File: config.mk
export PLATFORM = ihp-sg13g2
export DESIGN_NAME = cache_ctrl_fsm
export DESIGN_NICKNAME = d
export VERILOG_FILES = /design/src/rtl/cache_ctrl_fsm.sv
export SDC_FILE = /design/constraint.sdc
export NUM_CORES = 1
export LEC_CHECK = 0
export BUFFER_PORTS_ARGS = -buffer_cell sg13g2_buf_2
export CAP_MARGIN = 30
export CELL_PAD_IN_SITES_DETAIL_PLACEMENT = 1
export CELL_PAD_IN_SITES_GLOBAL_PLACEMENT = 1
export CORE_AREA = 20 20 83 86
export DETAILED_ROUTE_END_ITERATION = 8
export DIE_AREA = 0 0 103 106
export GPL_TIMING_DRIVEN = 0
export PLACE_DENSITY_LB_ADDON = 0.1
export SYNTH_ARGS = -nofsm -noshare
export SYNTH_HDL_FRONTEND = slang
export SYNTH_SLANG_ARGS = --single-unit
File: constraint.sdc
create_clock -name clk -period 1.5 [get_ports clk]
set_clock_uncertainty 0.1 [all_clocks]
set_input_delay 0.225 -clock clk [delete_from_list [all_inputs] [get_ports clk]]
set_output_delay 0.225 -clock clk [all_outputs]
set_load 0.05 [all_outputs]
File: src/rtl/cache_ctrl_fsm.sv
// Miss-handling controller for a direct-mapped write-back data cache.
// Optional hit/miss counters are built when CACHE_PERF_CNT_EN is defined.
module cache_ctrl_fsm #(
    parameter  int BEATS = 4,
    localparam int CW    = (BEATS > 1) ? $clog2(BEATS) : 1
) (
    input  logic          clk,
    input  logic          rst_n,
    input  logic          cpu_rd,
    input  logic          cpu_wr,
    input  logic          hit,
    input  logic          dirty,
    input  logic          mem_ready,
    output logic          stall,
    output logic          replace_tag,
    output logic          valid_in,
    output logic          dirty_in,
    output logic          data_we,
    output logic          data_sel,
    output logic          mem_rd_req,
    output logic          mem_wr_req,
`ifdef CACHE_PERF_CNT_EN
    output logic [31:0]   hit_cnt,
    output logic [31:0]   miss_cnt,
`endif
    output logic [CW-1:0] beat_cnt
);

    // state      | meaning
    // IDLE       | serve hits combinationally, detect misses
    // WRITE_BACK | stream the dirty victim line out to memory
    // ALLOCATE   | fill the line from memory, write tag on last beat
    // UPDATE     | one bubble so the held request re-evaluates as a hit
    typedef enum logic [1:0] {
        IDLE       = 2'd0,
        WRITE_BACK = 2'd1,
        ALLOCATE   = 2'd2,
        UPDATE     = 2'd3
    } state_t;

    localparam logic [CW-1:0] LAST_BEAT = CW'(BEATS - 1);

    state_t        r_state;
    state_t        w_state_nxt;
    logic [CW-1:0] r_beat;
    logic [CW-1:0] w_beat_nxt;
    logic          w_req;
    logic          w_last;

    assign w_req    = cpu_rd | cpu_wr;
    assign w_last   = (r_beat == LAST_BEAT);
    assign beat_cnt = r_beat;

    always_ff @(posedge clk or negedge rst_n) begin
        if (!rst_n) begin
            r_state <= IDLE;
            r_beat  <= '0;
        end else begin
            r_state <= w_state_nxt;
            r_beat  <= w_beat_nxt;
        end
    end

    always_comb begin
        w_state_nxt = r_state;
        w_beat_nxt  = r_beat;
        stall       = 1'b0;
        replace_tag = 1'b0;
        valid_in    = 1'b0;
        dirty_in    = 1'b0;
        data_we     = 1'b0;
        data_sel    = 1'b0;
        mem_rd_req  = 1'b0;
        mem_wr_req  = 1'b0;
        case (r_state)
            IDLE: begin
                if (w_req) begin
                    if (hit) begin
                        // a store wins when both requests are high
                        if (cpu_wr) begin
                            data_we     = 1'b1;
                            replace_tag = 1'b1;
                            valid_in    = 1'b1;
                            dirty_in    = 1'b1;
                        end
                    end else begin
                        stall       = 1'b1;
                        w_beat_nxt  = '0;
                        w_state_nxt = dirty ? WRITE_BACK : ALLOCATE;
                    end
                end
            end
            WRITE_BACK: begin
                stall      = 1'b1;
                mem_wr_req = 1'b1;
                if (mem_ready) begin
                    if (w_last) begin
                        w_beat_nxt  = '0;
                        w_state_nxt = ALLOCATE;
                    end else begin
                        w_beat_nxt = r_beat + 1'b1;
                    end
                end
            end
            ALLOCATE: begin
                stall      = 1'b1;
                mem_rd_req = 1'b1;
                if (mem_ready) begin
                    data_we  = 1'b1;
                    data_sel = 1'b1;
                    if (w_last) begin
                        replace_tag = 1'b1;
                        valid_in    = 1'b1;
                        w_beat_nxt  = '0;
                        w_state_nxt = UPDATE;
                    end else begin
                        w_beat_nxt = r_beat + 1'b1;
                    end
                end
            end
            UPDATE: begin
                stall       = 1'b1;
                w_state_nxt = IDLE;
            end
            default: w_state_nxt = IDLE;
        endcase
        // IDLE hit path is combinational, so silence it while reset is held
        if (!rst_n) begin
            stall       = 1'b0;
            replace_tag = 1'b0;
            valid_in    = 1'b0;
            dirty_in    = 1'b0;
            data_we     = 1'b0;
            data_sel    = 1'b0;
            mem_rd_req  = 1'b0;
            mem_wr_req  = 1'b0;
        end
    end

`ifdef CACHE_PERF_CNT_EN
    always_ff @(posedge clk or negedge rst_n) begin
        if (!rst_n) begin
            hit_cnt  <= '0;
            miss_cnt <= '0;
        end else if (r_state == IDLE && w_req) begin
            if (hit) hit_cnt  <= hit_cnt + 32'd1;
            else     miss_cnt <= miss_cnt + 32'd1;
        end
    end
`endif

endmodule

After elaboration in Yosys (flattened, before gate mapping)
Cells that the tools add are included.
- bits in registers: 4
- input port bits: 7
- output and inout port bits: 10
- word-level logic and storage cells: 56
- add/sub/neg operators: 1
- equality and inequality tests: 11
- multiplexer cells: 35
- bitwise logic cells: 1
- reduce and logical (&&, ||, !) cells: 6
- operators with widths (cell ; number):
    2-bit two-way mux ; 11
    1-bit two-way mux ; 19
    2-bit inequality test (second input constant) ; 6
    2-bit case mux with 4 select lines ; 1
    2-bit == test (second input constant) ; 3
    1-bit case mux with 2 select lines ; 3
    6-bit AND reduction ; 1
    2-bit case mux with 2 select lines ; 1
    4-bit AND reduction ; 1
    3-bit OR reduction ; 1
    2-bit by 1-bit adder with 2-bit output (second input constant) ; 1
    2-bit by 1-bit == test with 1-bit output (second input constant) ; 1
    2-bit logical NOT ; 1
    2-bit by 1-bit inequality test with 1-bit output (second input constant) ; 1
    2-bit nonzero test ; 1
    2-bit OR reduction ; 1
    1-bit bitwise OR ; 1

Logic depth before layout (Yosys ltp)
Gate-level depths: netlist (run 1).
- depth after elaboration: 5
- mapped depth: 5
- depth with buffers taken out: 4

Worst setup path after synthesis (run 1)
Ideal clock, no wire load.
- path type: reg2out
- start: reg r_state[1]
- end: out valid_in
- arrival time: 1.791 ns
- required time: 1.175 ns
- path slack: -0.616 ns
- stages on the path, launching flop included: 6
- buffers on the path: 1
- cells stage by stage: dfrbpq_1 > inv_1 > nor3_1 > nand2_1 > o21ai_1 > buf_1
- cells in the longest elaborated chain, start to end: 3
- elaborated cells between the ends (all ways): 4
- those cells by class: eq/ne: 1; mux: 2; reduce/logical: 1
- ends and longest elaborated chain (item ; RTL line ; source):
    from (decl) ; 43 ; state_t r_state;
    from (signal assigned) ; 59 ; r_state <= w_state_nxt;
    2-bit == test / 2-bit logical NOT (equally long branches) ; - ;
    1-bit case mux with 2 select lines * ; - ;
    1-bit two-way mux * ; - ;
    to (decl) ; 16 ; output logic valid_in,
Mark *: on every way between the ends. The rest lies on a longest branch, timed or not.

Final worst setup path (run 1)
- start: reg r_state[1]
- end: out valid_in
- cells in the longest elaborated chain, start to end: 3
- elaborated cells between the ends (all ways): 4
- those cells by class: eq/ne: 1; mux: 2; reduce/logical: 1
- ends and longest elaborated chain (item ; RTL line ; source):
    2-bit == test / 2-bit logical NOT (equally long branches) ; 75 ; case (r_state)
    1-bit case mux with 2 select lines * ; 75 ;
    1-bit two-way mux * ; 128 ; if (!rst_n) begin
Marks and branches as above.

==> flow_summary_export.csv, run 1 <==
group,metric,value,unit
grt,grt_pass1_wl,2430,µm
final_layout,final_common_cell,"buf_2",
final_layout,drive_gt1_frac,0.391,
floorplanning,die_x,103,µm
placed_design,port_buffers,16,
route,drt-pass1-iter-count,2,
route,routed-via-count,336,
run,max-cap-violations,0,
worst_setup_path,max_stage_delay,0.22,ns
pwr,powerDensity,862,nW/µm²
floorplanning,dieArea,10900,µm²
logic_synthesis,yosysWarnings,1,
final_layout,multi_input_area,296,µm²
final_layout,diodes,0,
outcome,status,"completed",
worst_setup_path,startpoint_type,"flop",
cts,cts_buffer_depth,2,
timing,fin_crit,1.38,ns
pwr,cellLeakagePower,0.183,µW
cts,cts.sinks,4,
timing,hold_viol,0,
logic_synthesis,syn_area_per_cell,12.7,µm²
worst_hold_path,hold_depth,3,
worst_setup_path,arrival,1.06,ns
logic_synthesis,synth_cell_type_count,17,
final_layout,ff_latch_area,198,µm²
worst_setup_path,reg2reg_slack,0.53,ns
cts,htreeDepth,1,
route,ant_nets,0,
grt,gr-total-overflow,0,
final_layout,area_growth,42.5,%
cts,tritoncts,"built",
timing,setup_viol,0,
worst_setup_path,cp.required,1.17,ns
placed_design,dp_hpwl,1270,µm
timing,fin_crit_sh,0.920,
worst_setup_path,cp_slowest_cell,"dfrbpq_2",
pwr,max-vdd-ir-drop,6.06,mV
final_layout,design_area,760,µm²
grt,grt_pass1_vias,366,
logic_synthesis,postSynthCellCount,42,
cts,cts_hold_buf,0,
timing,drv_slew,0,
final_layout,fillCellCount,310,
route,wl_per_cell,24.5,µm
cts,root_buffer,"buf_2",
timing,rsz0062_at_grt,"no",
floorplanning,io_pins,17,
cts,clk_latency,0.14,ns
floorplanning,tap_cells,0,
worst_setup_path,crit_path_end_kind,"output port",
worst_hold_path,hold_class,"in -> reg",
logic_synthesis,syn_nets,49,
final_layout,final_cell_mix,"19 x buf_2, 6 x inv_1, 6 x o21ai_1",
timing,worst_pin_slew,0.269,ns
timing,max_freq,725,MHz
logic_synthesis,ys_ff_latch,4,
grt,grt_max_degree,9,
worst_hold_path,holdPathEnd,"beat_cnt[0]$_DFFE_PN0P_",
route,vias_per_cell,5.25,
floorplanning,fp.dieH,106,µm
floorplanning,placementRows,16,
cts,cts_buffers,3,
logic_synthesis,syn-cell-area,533,µm²
timing,relSlewSlack,0.893,
placed_design,placed_area,719,µm²
final_layout,post-route-util,0.201,
floorplanning,core,3770,µm²
timing,drv_fanout,0,
route,drc,0,
cts,path_clk_slew,0.03,ns
placed_design,gp_congestion,0.488,
logic_synthesis,ys_seq_area_frac,0.367,
worst_setup_path,timing.rr.start,"beat_cnt[0]$_DFFE_PN0P_",
floorplanning,initial_core_util,0.141,
worst_setup_path,reg2reg_depth,3,
worst_setup_path,criticalPathCategory,"reg -> out",
final_layout,nets,72,
worst_setup_path,cp_cell_sequence,"nor2_1, nand4_1, o21ai_1, buf_4, buf_2",
route,drt_iter0_markers,18,
worst_setup_path,r2r-end,"beat_cnt[1]$_DFFE_PN0P_",
worst_hold_path,holdCritStartpoint,"mem_ready",
grt,antenna_found_initial,0,
grt,grt.total_usage,0.0216,
worst_setup_path,cp_max_fo,8,
route,finalWirelength,1570,µm
## timing repair
item	CTS	global route
hold endpoints to repair	0	0
setup endpoints to repair	0	1
setup buffers	0	1
gates resized for setup	0	0
## metrics by stage
step | hold WS (ns) | setup WS (ns) | power, µW | setup TNS (ns) | instances
final | 0.203 | 0.120 | 656 | 0 | 64
after detailed placement | 0.237 | 0.167 | 588 | 0 | 59
after global routing | 0.211 | 0.0273 | 701 | 0 | 64
after floorplan | 0.202 | -0.226 | 487 | -0.226 | 42
after global placement | 0.245 | 0.149 | 588 | 0 | 58
after CTS | 0.197 | 0.0399 | 665 | 0 | 63
## cells by family (layout without fill, tap and decap cells)
| kind of cell | Yosys count | after routing | synth area share |
|---|---|---|---|
| AOI/OAI and AO/OA | 12 | 12 | 0.235 |
| buffers and inverters | 9 | 31 | 0.0986 |
| DFF | 4 | 4 | 0.367 |
| muxes | 1 | 1 | 0.0340 |
| and+or+nand+nor | 16 | 16 | 0.265 |
## routing by layer
metal / routed length (µm) / part of all wire / GRT usage
Metal2: 874 / 0.56 / 0.0552
Metal3: 695 / 0.44 / 0.0342
Metal4: 0 / 0 / 0
Metal5: 0 / 0 / 0
## layout make-up
| cell class | count | area share |
|---|---|---|
| clock buffer | 4 | 0.0453 |
| sequential | 4 | 0.260 |
| inverter | 7 | 0.0668 |
| buffer | 2 | 0.0286 |
| multi-input combinational | 29 | 0.389 |
| timing repair buffer | 18 | 0.210 |
## report_power, final
group | internal, µW | total [µW] | switching, µW
logic | 111 | 319 | 208
registers | 219 | 263 | 44.5
clock network | 46.5 | 74.0 | 27.4
## worst max-delay path by stage
stage / from / endpoint / slack (ns) / depth (start not counted)
after floorplan: rst_n / valid_in / -0.23 / 5
after detailed placement: rst_n / valid_in / 0.17 / 7
final: r_state[1]$_DFFE_PN0P_ / valid_in / 0.12 / 5
after global routing: r_state[1]$_DFFE_PN0P_ / valid_in / 0.03 / 5
after global placement: rst_n / valid_in / 0.15 / 7
after CTS: r_state[1]$_DFFE_PN0P_ / valid_in / 0.04 / 5
## synth_stat cells, drive strengths merged
master  instances  area share
buf             2       0.027
or2             1       0.020
nand3           1       0.017
mux2            1       0.034
and2            1       0.017
nor2            3       0.041
nor3            1       0.017
nand4           1       0.020
nand3b          1       0.024
dfrbpq          4        0.37
inv             7       0.071
and3            1       0.024
o21ai           6        0.10
nand2           5       0.068
a221oi          3       0.082
nand2b          1       0.017
a21oi           3       0.051
## flip-flops by register name, summed over array words and instances, names as in the netlist
signal    cells
r_state       2
beat_cnt      2
## worst max-delay path: cells and delay by family (launching register included)
kind                   cells  cell delay (ns)
and+or+nand+nor            2             0.34
DFF                        1             0.22
buffers and inverters      2             0.26
AOI/OAI and AO/OA          1             0.09
Note: power is estimated with default switching activity, not from simulation.
==> inputs of run 2 (changes only) <==
--- a/config.mk
+++ b/config.mk
@@ -5,6 +5,7 @@
 export SDC_FILE = /design/constraint.sdc
 export NUM_CORES = 1
 export LEC_CHECK = 0
+export ABC_AREA = 1
 export BUFFER_PORTS_ARGS = -buffer_cell sg13g2_buf_2
 export CAP_MARGIN = 30
 export CELL_PAD_IN_SITES_DETAIL_PLACEMENT = 1
==> run 2 against run 1 <==
Net effect:
- setup slack gained 0.053 ns
- cell count grew 6.3%
- die area is the same
- clock-buffer cell count is the same
- largest power group unchanged
- critical endpoint unchanged
==> flow_summary_export.csv, run 2 <==
group,metric,value,unit
worst_hold_path,hold_depth,4,
worst_setup_path,max_stage_delay,0.14,ns
final_layout,area_growth,39.0,%
timing,drv_slew,0,
floorplanning,core,3770,µm²
worst_setup_path,cp_common_cell,"buf_2",
logic_synthesis,ys_ff_latch,4,
timing,finalHoldWorstSlack,0.228,ns
route,metal4_length,0,µm
worst_setup_path,timing.rr.start,"r_state[0]$_DFFE_PN0P_",
timing,drv_fanout,0,
pwr,powerDensity,964,nW/µm²
pwr,max-vdd-ir-drop,1.65,mV
floorplanning,initial_core_util,0.147,
route,wl_metal3,562,µm
route,metal2_length,972,µm
cts,postCtsSetupBuffers,0,
timing,relSlewSlack,0.935,
worst_hold_path,hold_class,"in -> reg",
logic_synthesis,yosys-top-cells-count,"15 x nand2_1, 6 x inv_1, 5 x nor2_1",
worst_setup_path,crit_path_end_kind,"output port",
cts,path_clk_slew,0.03,ns
route,finalWirelength,1540,µm
route,routed-via-count,330,
logic_synthesis,synth_cell_type_count,15,
pwr,p_int,407,µW
worst_setup_path,reg2reg_depth,7,
timing,setup_viol,0,
route,drc,0,
logic_synthesis,synth_top_cell_area_share,0.354,
worst_setup_path,r2r-end,"beat_cnt[1]$_DFFE_PN0P_",
placed_design,gp_congestion,0.470,
logic_synthesis,synth_ff_type,"dfrbpq_1",
cts,clk_latency,0.14,ns
route,wl_per_cell,22.6,µm
logic_synthesis,syn_area_per_cell,11.5,µm²
logic_synthesis,yosysWarnings,1,
timing,hold_viol,0,
pwr,sw_frac_of_total,0.451,
floorplanning,die_x,103,µm
logic_synthesis,syn-cell-area,553,µm²
worst_hold_path,holdCritStartpoint,"dirty",
logic_synthesis,yosysTopAreaCell,"dfrbpq_1",
route,ant_nets,0,
final_layout,post-route-util,0.204,
worst_setup_path,startpoint_type,"input pin",
pwr,comb_power_share,0.529,
pwr,clkPwrFrac,0.100,
cts,cts_buffers,3,
worst_setup_path,reg2reg_slack,0.55,ns
grt,grt_pass1_wl,2280,µm
final_layout,design_area,769,µm²
final_layout,diodes,0,
worst_hold_path,holdPathEnd,"r_state[1]$_DFFE_PN0P_",
floorplanning,io_pins,17,
worst_setup_path,cp_cell_sequence,"buf_2, inv_8, nor3_2, nand2_2, o21ai_1, buf_4, buf_2",
grt,grt_pass1_vias,354,
logic_synthesis,ys_seq_area_frac,0.354,
worst_setup_path,cp.required,1.17,ns
final_layout,final_common_cell,"buf_2",
cts,tritoncts,"built",
logic_synthesis,syn_nets,55,
worst_setup_path,crit_family,"buffers and inverters",
worst_setup_path,path_buf_inv,4,
floorplanning,tap_cells,0,
logic_synthesis,synth.area.top_cells,"dfrbpq_1 35%, nand2_1 20%, nand3_1 6.6%",
grt,antenna_found_initial,0,
cts,cts.sinks,4,
cts,cts_buffer_depth,2,
final_layout,nets,76,
placed_design,port_buffers,16,
pwr,cellLeakagePower,0.182,µW
timing,fin_crit,1.33,ns
final_layout,final_cell_mix,"19 x buf_2, 14 x nand2_1, 5 x nor2_1",
placed_design,dp_hpwl,1300,µm
final_layout,drive_gt1_frac,0.441,
route,drt-pass1-iter-count,2,
worst_setup_path,arrival,1.00,ns
placed_design,placed_area,735,µm²
grt,gr-total-overflow,0,
worst_setup_path,criticalPathCategory,"in -> out",
logic_synthesis,synth.most_common_cell,"nand2_1",
logic_synthesis,postSynthCellCount,48,
worst_setup_path,cp_max_fo,7,
grt,grt.total_usage,0.0210,
pwr,pwr-share-seq,0.371,
run,max-cap-violations,0,
cts,htreeDepth,1,
route,drt_iter0_markers,7,
floorplanning,dieArea,10900,µm²
pwr,switchingPower,335,µW
cts,cts-resized-gates,0,
floorplanning,placementRows,16,
route,vias_per_cell,4.85,
final_layout,finalNonFillerCells,68,
grt,grt_max_degree,8,
timing,rsz0062_at_grt,"no",
cts,root_buffer,"buf_2",
timing,fin_crit_sh,0.885,
timing,max_freq,753,MHz
outcome,status,"completed",
floorplanning,fp.dieH,106,µm
placed_design,dp.cells,64,
timing,worst_pin_slew,0.162,ns
cts,cts_hold_buf,0,
worst_setup_path,cp_slowest_cell,"buf_2",
[run 2: final cells by class]
type / count / area, µm²
Multi-Input combinational cell: 37 / 328
Sequential cell: 4 / 200
Buffer: 1 / 14.5
Fill cell: 309 / 3000
Clock buffer: 4 / 34.5
Timing Repair Buffer: 16 / 145
Inverter: 6 / 47.2
[run 2: worst max path at each step]
stage | start | to | slack [ns] | cells past startpoint
3_3_place_gp | rst_n | valid_in | 0.15 | 7
6_report | rst_n | valid_in | 0.17 | 7
2_1_floorplan | rst_n | valid_in | -0.23 | 5
3_5_place_dp | rst_n | valid_in | 0.14 | 7
5_1_grt | r_state[0]$_DFFE_PN0P_ | valid_in | 0.04 | 5
4_1_cts | rst_n | valid_in | 0.14 | 7
[run 2: tightest hold or removal path, cell delays in order]
cell and delay, ns:
buf_2 0.06, o21ai_1 0.05, nand3_1 0.05, nand2_1 0.04
[run 2: stage by stage]
step / power [µW] / TNS (ns) / worst slack, ns
final: 742 / 0 / 0.173
after global routing: 809 / 0 / 0.0425
after CTS: 760 / 0 / 0.135
after detailed placement: 680 / 0 / 0.138
after global placement: 689 / 0 / 0.153
after floorplan: 572 / -0.230 / -0.230
[run 2: cell families (layout without fill, tap and decap cells)]
group,after synthesis,count (layout),share of synthesized area
DFF,4,4,0.354
and+or+nand+nor,33,33,0.498
buffers and inverters,7,27,0.0721
xor gates and xnor gates,1,1,0.0262
AOI/OAI and AO/OA,3,3,0.0492
[run 2: power by group through the flow]
| stage | sequential [µW] | clock, µW | combinational (µW) |
|---|---|---|---|
| floorplan | 301 | 0 | 272 |
| global placement | 282 | 0 | 407 |
| detailed placement | 280 | 0 | 401 |
| CTS | 279 | 77.9 | 404 |
| global route | 285 | 87.0 | 437 |
| finish | 275 | 74.5 | 392 |
[run 2: metal layers]
layer,global-route usage,vias to the layer above,part of all wire
Metal1,-,192,-
Metal2,0.0575,138,0.63
Metal3,0.0306,0,0.37
Metal4,0,0,0
Metal5,0,-,0
==> inputs of run 3 (changes only) <==
--- a/config.mk
+++ b/config.mk
@@ -14,7 +14,7 @@
 export DETAILED_ROUTE_END_ITERATION = 8
 export DIE_AREA = 0 0 103 106
 export GPL_TIMING_DRIVEN = 0
-export PLACE_DENSITY_LB_ADDON = 0.1
+export PLACE_DENSITY = 0.47
 export SYNTH_ARGS = -nofsm -noshare
 export SYNTH_HDL_FRONTEND = slang
 export SYNTH_SLANG_ARGS = --single-unit
==> run 3 against run 2 <==
Net effect:
- clock power decreased by 1%
- critical endpoint unchanged
- routed wire length decreased by 5.3%
- largest power group unchanged
- die area is the same
- utilization unchanged
- register-to-register slack is essentially flat
- critical path type is now reg -> out
==> flow_summary_export.csv, run 3 (synthesis results as in run 2) <==
group,metric,value,unit
floorplanning,placementRows,16,
timing,setup_ws,0.176,ns
floorplanning,fp.dieH,106,µm
floorplanning,dieArea,10900,µm²
grt,grt.total_usage,0.0201,
grt,gr-total-overflow,0,
cts,root_buffer,"buf_2",
run,max-cap-violations,0,
timing,setup_viol,0,
timing,hold_viol,0,
placed_design,port_buffers,16,
final_layout,post-route-util,0.204,
placed_design,pre_cts_ws,0.150,ns
cts,cts_buffers,3,
worst_hold_path,holdCritStartpoint,"beat_cnt[1]$_DFFE_PN0P_",
grt,grt_pass1_vias,376,
cts,cts_buffer_depth,2,
final_layout,diodes,0,
worst_setup_path,timing.rr.start,"r_state[0]$_DFFE_PN0P_",
timing,drv_slew,0,
route,drt_iter0_markers,9,
timing,fin_crit_sh,0.883,
route,routed-via-count,335,
timing,relSlewSlack,0.936,
worst_setup_path,cp_max_fo,7,
final_layout,area_growth,39.0,%
final_layout,final_common_cell,"buf_2",
grt,grt_max_degree,8,
worst_setup_path,startpoint,"r_state[0]$_DFFE_PN0P_",
cts,tritoncts,"built",
placed_design,dp_hpwl,1220,µm
worst_setup_path,criticalPathCategory,"reg -> out",
final_layout,fillCellCount,310,
outcome,status,"completed",
timing,drv_fanout,0,
pwr,cellLeakagePower,0.182,µW
floorplanning,initial_core_util,0.147,
pwr,powerDensity,971,nW/µm²
placed_design,dp.cells,64,
worst_setup_path,startpoint_type,"flop",
final_layout,nets,76,
route,drt-pass1-iter-count,2,
floorplanning,io_pins,17,
grt,antenna_found_initial,0,
floorplanning,tap_cells,0,
cts,postCtsSetupBuffers,0,
cts,htreeDepth,1,
route,wl_per_cell,21.4,µm
route,drc,0,
cts,clk_latency,0.14,ns
worst_hold_path,hold_class,"reg -> reg",
route,ant_nets,0,
cts,cts.sinks,4,
timing,worst_pin_slew,0.159,ns
final_layout,final_cell_mix,"19 x buf_2, 14 x nand2_1, 5 x nor2_1",
floorplanning,die_x,103,µm
route,vias_per_cell,4.93,
placed_design,gp_congestion,0.472,
cts,path_clk_slew,0.03,ns
timing,max_freq,755,MHz
final_layout,drive_gt1_frac,0.441,
grt,grt_pass1_wl,2300,µm
pwr,max-vdd-ir-drop,4.03,mV
worst_setup_path,crit_path_end_kind,"output port",
route,finalWirelength,1450,µm
worst_setup_path,cp.required,1.17,ns
timing,rsz0062_at_grt,"no",
cts,cts-resized-gates,0,
floorplanning,core,3770,µm²
worst_setup_path,arrival,1.00,ns
cts,cts_hold_buf,0,
final_layout,finalNonFillerCells,68,
timing,fin_crit,1.32,ns
[run 3: cell counts in the layout (fill, tap and decap cells not counted)]
No cell type changed its count.
[run 3: where the power goes]
part	internal, µW	switching (µW)
clock network	46.4	26.8
logic	133	264
registers	227	49.2
total	407	340
[run 3: final timing paths]
kind                                      endpoint  slack, ns  cells after the start
setup / recovery                          valid_in       0.18                      5
hold / removal             beat_cnt[1]$_DFFE_PN0P_       0.23                      2
setup reg to reg           beat_cnt[0]$_DFFE_PN0P_       0.54                      7
hold reg to reg            beat_cnt[1]$_DFFE_PN0P_       0.23                      2
max in group asynchronous   r_state[1]$_DFFE_PN0P_       1.01                      1
min in group asynchronous  beat_cnt[1]$_DFFE_PN0P_       0.26                      1
[run 3: critical path: stages (launching register included)]
cell,delay (ns)
dfrbpq_2,0.22
nor2_2,0.11
nand4_1,0.17
o21ai_1,0.10
buf_4,0.13
buf_2,0.14
[run 3: layout make-up]
type,instances,area (µm²),area share
Buffer,1,14.5,0.0189
Inverter,6,47.2,0.0613
Clock buffer,4,34.5,0.0448
Multi-Input combinational cell,37,328,0.427
Timing Repair Buffer,16,145,0.189
Sequential cell,4,200,0.259
[run 3: metal layers]
layer,track usage,wire length (µm),vias to the layer above,part of all wire
Metal5,0,0,-,0
Metal4,0,0,0,0
Metal3,0.0326,575,0,0.40
Metal2,0.0506,879,142,0.60
Metal1,-,-,193,-
[run 3: stage by stage]
stage	hold slack [ns]	power [µW]	TNS, ns	cell area, µm²
after global routing	0.249	809	0	769
after detailed placement	0.203	677	0	735
after global placement	0.214	683	0	735
after CTS	0.231	757	0	769
final	0.225	747	0	769
after floorplan	0.209	572	-0.230	590
